--- src/rtl/memory_access_unit.sv ---
// Load/store unit: drives a multi-cycle data-bus handshake and holds the
// pipeline until the access finishes, returning byte- or word-sized load data.
module memory_access_unit #(
    parameter int TIMEOUT   = 255,
    parameter bit LB_SIGNED = 1'b1
) (
    input  logic        clk,
    input  logic        rst,
    input  logic        read_mem,
    input  logic        write_mem,
    input  logic        load_byte,
    input  logic        store_byte,
    input  logic [31:0] address,
    input  logic [31:0] store_data,
    input  logic [31:0] bus_rdata,
    input  logic        bus_busy,
    output logic [31:0] bus_addr,
    output logic [31:0] bus_wdata,
    output logic [3:0]  bus_sel,
    output logic        bus_read,
    output logic        bus_write,
    output logic [31:0] mem_data_out,
    output logic        data_valid,
    output logic        stall,
    output logic        misaligned,
    output logic        bus_error
);

    localparam int CW = $clog2(TIMEOUT + 1);

    typedef enum logic [1:0] {
        IDLE,
        ISSUE,
        WAIT,
        DONE
    } state_t;

    state_t        state_q, state_d;
    logic [31:0]   addr_q, addr_d;
    logic [31:0]   sdata_q, sdata_d;
    logic          byte_q, byte_d;
    logic          wr_q, wr_d;
    logic [CW-1:0] cnt_q, cnt_d;
    logic [31:0]   data_q, data_d;
    logic          mis_q, mis_d;
    logic          err_q, err_d;

    logic [31:0] lane_sh;
    logic [7:0]  lane;
    logic [31:0] load_val;

    // Byte lane picked by the low address bits of the latched request
    assign lane_sh  = bus_rdata >> {addr_q[1:0], 3'b000};
    assign lane     = lane_sh[7:0];
    assign load_val = !byte_q    ? bus_rdata :
                      LB_SIGNED  ? {{24{lane[7]}}, lane} :
                                   {24'b0, lane};

    always_comb begin
        state_d = state_q;
        addr_d  = addr_q;
        sdata_d = sdata_q;
        byte_d  = byte_q;
        wr_d    = wr_q;
        cnt_d   = cnt_q;
        data_d  = data_q;
        mis_d   = mis_q;
        err_d   = err_q;
        stall   = 1'b0;
        unique case (state_q)
            IDLE: begin
                stall = read_mem | write_mem;
                if (read_mem || write_mem) begin
                    addr_d  = address;
                    sdata_d = store_data;
                    byte_d  = write_mem ? store_byte : load_byte;
                    wr_d    = write_mem;
                    mis_d   = 1'b0;
                    err_d   = 1'b0;
                    if (read_mem && write_mem) begin
                        err_d   = 1'b1;
                        data_d  = '0;
                        state_d = DONE;
                    end else if (!byte_d && address[1:0] != 2'b00) begin
                        mis_d   = 1'b1;
                        data_d  = '0;
                        state_d = DONE;
                    end else begin
                        state_d = ISSUE;
                    end
                end
            end
            ISSUE: begin
                stall   = 1'b1;
                cnt_d   = '0;
                state_d = WAIT;
            end
            WAIT: begin
                stall = 1'b1;
                if (!bus_busy) begin
                    if (!wr_q) data_d = load_val;
                    state_d = DONE;
                end else if (cnt_q == CW'(TIMEOUT - 1)) begin
                    cnt_d   = cnt_q + 1'b1;
                    err_d   = 1'b1;
                    data_d  = '0;
                    state_d = DONE;
                end else begin
                    cnt_d = cnt_q + 1'b1;
                end
            end
            DONE: begin
                state_d = IDLE;
            end
            default: state_d = IDLE;
        endcase
    end

    always_ff @(posedge clk) begin
        if (rst) begin
            state_q <= IDLE;
            addr_q  <= '0;
            sdata_q <= '0;
            byte_q  <= 1'b0;
            wr_q    <= 1'b0;
            cnt_q   <= '0;
            data_q  <= '0;
            mis_q   <= 1'b0;
            err_q   <= 1'b0;
        end else begin
            state_q <= state_d;
            addr_q  <= addr_d;
            sdata_q <= sdata_d;
            byte_q  <= byte_d;
            wr_q    <= wr_d;
            cnt_q   <= cnt_d;
            data_q  <= data_d;
            mis_q   <= mis_d;
            err_q   <= err_d;
        end
    end

    assign bus_addr     = {addr_q[31:2], 2'b00};
    assign bus_sel      = byte_q ? (4'b0001 << addr_q[1:0]) : 4'hF;
    assign bus_wdata    = byte_q ? {4{sdata_q[7:0]}} : sdata_q;
    assign bus_read     = (state_q == ISSUE) && !wr_q;
    assign bus_write    = (state_q == ISSUE) && wr_q;
    assign data_valid   = (state_q == DONE);
    assign mem_data_out = data_q;
    assign misaligned   = mis_q;
    assign bus_error    = err_q;

endmodule

--- config.mk ---
export PLATFORM = ihp-sg13g2
export DESIGN_NAME = memory_access_unit
export DESIGN_NICKNAME = d
export VERILOG_FILES = /design/src/rtl/memory_access_unit.sv
export SDC_FILE = /design/constraint.sdc
export NUM_CORES = 1
export LEC_CHECK = 0
export ABC_AREA = 1
export BUFFER_PORTS_ARGS = -buffer_cell sg13g2_buf_2
export CAP_MARGIN = 20
export CORE_ASPECT_RATIO = 0.8
export CORE_UTILIZATION = 36
export CTS_CLUSTER_SIZE = 4
export DETAILED_ROUTE_END_ITERATION = 10
export GPL_TIMING_DRIVEN = 0
export SETUP_SLACK_MARGIN = 0.15
export SYNTH_ARGS = -nofsm -noshare
export SYNTH_HDL_FRONTEND = slang
export SYNTH_SLANG_ARGS = --single-unit
--- constraint.sdc ---
create_clock -name clk -period 1.5 [get_ports clk]
set_input_delay 0.45 -clock clk [delete_from_list [all_inputs] [get_ports clk]]
set_output_delay 0.45 -clock clk [all_outputs]
set_load 0.02 [all_outputs]
==> summary.txt <==
Run status
  – Status: finished with violations
  – Failing checks: max-fanout violations, negative setup slack

Synthesis
  – Top-area cell type share of the netlist area: roughly 48%
  – Synth area leaders: dfrbpq_1 48%, nand2_1 9.1%, o21ai_1 7.7%
  – Leading area contributor after synthesis: dfrbpq_1
  – Post-synthesis sequential area ratio: about 48%
  – Mapped Cells: 820
  – Yosys cell types: 27
  – Cell Area, Synth: approximately 11000 sq um
  – Yosys warnings: 1
  – Seq cells post-synth: 110
  – Syn Area/Cell: 13.8 sq um

STA
  – Final Hold Fails: 0
  – Period utilisation layout: 108%
  – Max_slew headroom: approximately 90%
  – Final Max Slew Viols: 0
  – Final setup violation count: 28
  – Setup WS post-layout: -0.120 ns
  – Unrepaired setup endpoints after global routing: true
  – Worst Skew: around 0.020 ns
  – Final min period: approximately 1.6 ns
  – Pins over their fanout limit: 1
  – Final hold slack: 0.293 ns
  – Worst-Margin Slew: roughly 0.25 ns
  – Peak Freq: 617 MHz

Clock network
  – Clock sink count: 110
  – Clock buffer count from CTS: 17
  – CTS tree: done
  – H-Tree Level Count: 4
  – Worst-path clk slew: about 0.030 ns
  – Clock Path Buffers: 2
  – Root Driver: buf_8
  – Post-CTS Hold Buffers: 0
  – Clock Latency Late Sink: 0.31 ns

Finish
  – Layout cell share with drive strength beyond 1: 27.5%
  – Fin nets: between 1k and 1.5k
  – Ant diodes: 0
  – Design Area, Final: 15700 sq um
  – Fillcell total: roughly 1.9k
  – Final design utilization: roughly half
  – Non-filler cells in the finished layout: 1214
  – Synth-to-layout area growth: 38.8%

Floorplan
  – Die area: around 45000 sq um
  – Top Ports: between 200 and 250
  – FP Rows: about 40
  – Initial core utilization: around 37%
  – Tap Cells: 0
  – Chip Width: around 230 microns
  – Core ar.: between 30000 and 40000 sq um
  – Chip height: ~190 microns

Route
  – Via-to-Cell Ratio: roughly 4.9
  – 1st-pass router iterations: 4
  – Post-route ant nets: 0
  – DRT iter0 DRCs: 220
  – Total wire length: 29.5 mm
  – DR WL/cell: roughly 24 microns
  – Drt drc: 0
  – Via Count: just under 6k

Critical path
  – Crit path required time: between 1 and 1.5 ns
  – CP endpoint kind: output pin
  – CP cell instances: buf_8, buf_16, buf_16, buf_16, buf_16, buf_16, o21ai_1, buf_2
  – Critical path type: reg2out
  – CP arrival: approximately 1.2 ns
  – Worst Setup Start Kind: flop
  – CP peak stage delay: between 0.15 and 0.2 ns
  – Most Frequent Cell on Critical Path: buf_16
  – Worst Path Max Fanout: 8
  – Slowest-stage cell, CP: dfrbpq_2

Power
  – Int Power: just over 0.007 W
  – Leak: about 1000 nW
  – Combinational share of power: around 24%
  – Seq pwr share: slightly below 50%
  – VDD IR-drop max: 9640 uV
  – Pwr dens: 594 nW/um^2
  – Sw Share: a little under a quarter
  – Psw: 0.00221 W
  – Clock share of power: between 20% and 30%

Worst hold path
  – Worst hold path type: reg2reg

Placement
  – Hpwl dp: 24.3 mm
  – Routability Congestion: about 0.55
  – PortBufs: approximately 210
  – Placed cell areas: around 14000 sq um
  – # placed instances: ~1.2k

Global routing
  – Global-route wire length before repair: approximately 43 mm
  – Pin count of the biggest net entering global routing: 17
  – Vias in the first global route: about 6.3k
  – Initial antenna violation count: 0
  – Gr usage total: 8.62%
  – Global route overflow: 0

Run
  – Max Cap Violations: 0
-- what timing repair did --
item                                    4_1_cts  5_1_grt
setup buffers                                11        3
gates resized for setup                      68       16
pin swaps                                    23        4
endpoints found under the setup margin       99      102
-- Yosys cell counts (all sizes together) --
cell    count
a21oi      77
a22oi       1
and2        1
and3        2
buf        90
dfrbpq    110
inv       113
nand2     156
nand2b      8
nand3      20
nand3b      1
nor2       60
nor2b      77
nor3        6
o21ai      96
tiehi       1
tielo       1
-- path summary, 6_finish.rpt --
path / from / end / slack, ns / cells after the start
setup / recovery: byte_q / bus_wdata[26] / -0.12 / 8
hold reg to reg: sdata_q[28] / sdata_q[28] / 0.29 / 2
hold / removal: sdata_q[28] / sdata_q[28] / 0.29 / 2
setup reg to reg: state_q[0] / mem_data_out[10] / 0.16 / 12
-- layer usage --
layer	wire (microns)	global-route usage [%]
Metal2	15300	20.5
Metal3	13700	14.6
Metal4	477	0
Metal5	0	0
-- cell usage in the layout, fill, tap and decap left out, drive strengths merged --
cell and n:
nand2b 8, o21ai 96, buf 372, nor2 60, tielo 2, nor2b 77, and3 2, a22oi 1
dfrbpq 110, inv 115, nand2 156, nand3b 1, nand3 20, nor3 6, a21oi 77, and2 1
tiehi 110
-- sequential cells by signal, summed over array words and instances (netlist names) --
name,count
cnt_q,8
mem_data_out,32
sdata_q,32
byte_q,1
misaligned,1
state_q,2
bus_error,1
wr_q,1
addr_q,32
-- power groups by stage --
stage | combinational [W] | clock (W) | sequential [W]
final | 0.00225 | 0.00248 | 0.00458
after global routing | 0.00247 | 0.00264 | 0.00461
after CTS | 0.00223 | 0.00253 | 0.00458
after detailed placement | 0.00204 | 0 | 0.00462
after global placement | 0.00195 | 0 | 0.00461
after floorplan | 0.00120 | 0 | 0.00466
-- worst max-delay path: cells and delay by family, from the launching register on --
kind	cells	cell delay, ns
AO/OA/AOI/OAI	1	0.11
buffers and inverters	7	0.57
flip-flops	1	0.19
-- kinds of logic after synthesis --
logic type / after synthesis / synth area share, %
AO/OA/AOI/OAI: 174 / 14.0
other: 2 / 0.129
AND/OR/NAND/NOR: 331 / 24.1
buffers and inverters: 203 / 14.1
flip-flops: 110 / 47.7
-- per-stage QoR --
| step | total power [W] | worst slack, ns | setup TNS [ns] |
|---|---|---|---|
| 3_3_place_gp | 0.00655 | -0.118 | -3.71 |
| 3_5_place_dp | 0.00666 | -0.476 | -27.37 |
| 6_report | 0.00931 | -0.120 | -1.95 |
| 2_1_floorplan | 0.00586 | 0.247 | 0 |
| 5_1_grt | 0.00971 | -0.183 | -4.25 |
| 4_1_cts | 0.00934 | -0.118 | -2.66 |
-- layout make-up --
class                   count  area [sq um]  share of cell area [%]
plain buffers              90          1090                    6.93
clock inverters             2          10.9                  0.0694
tie cells                 112           813                    5.18
multi-input cells         505          4350                    27.7
inverters                 113           648                    4.13
flip-flops and latches    110          5390                    34.4
repair buffers            265          2630                    16.8
clock buffers              17           749                    4.78
No activity file was read; power rests on OpenSTA's default activity.
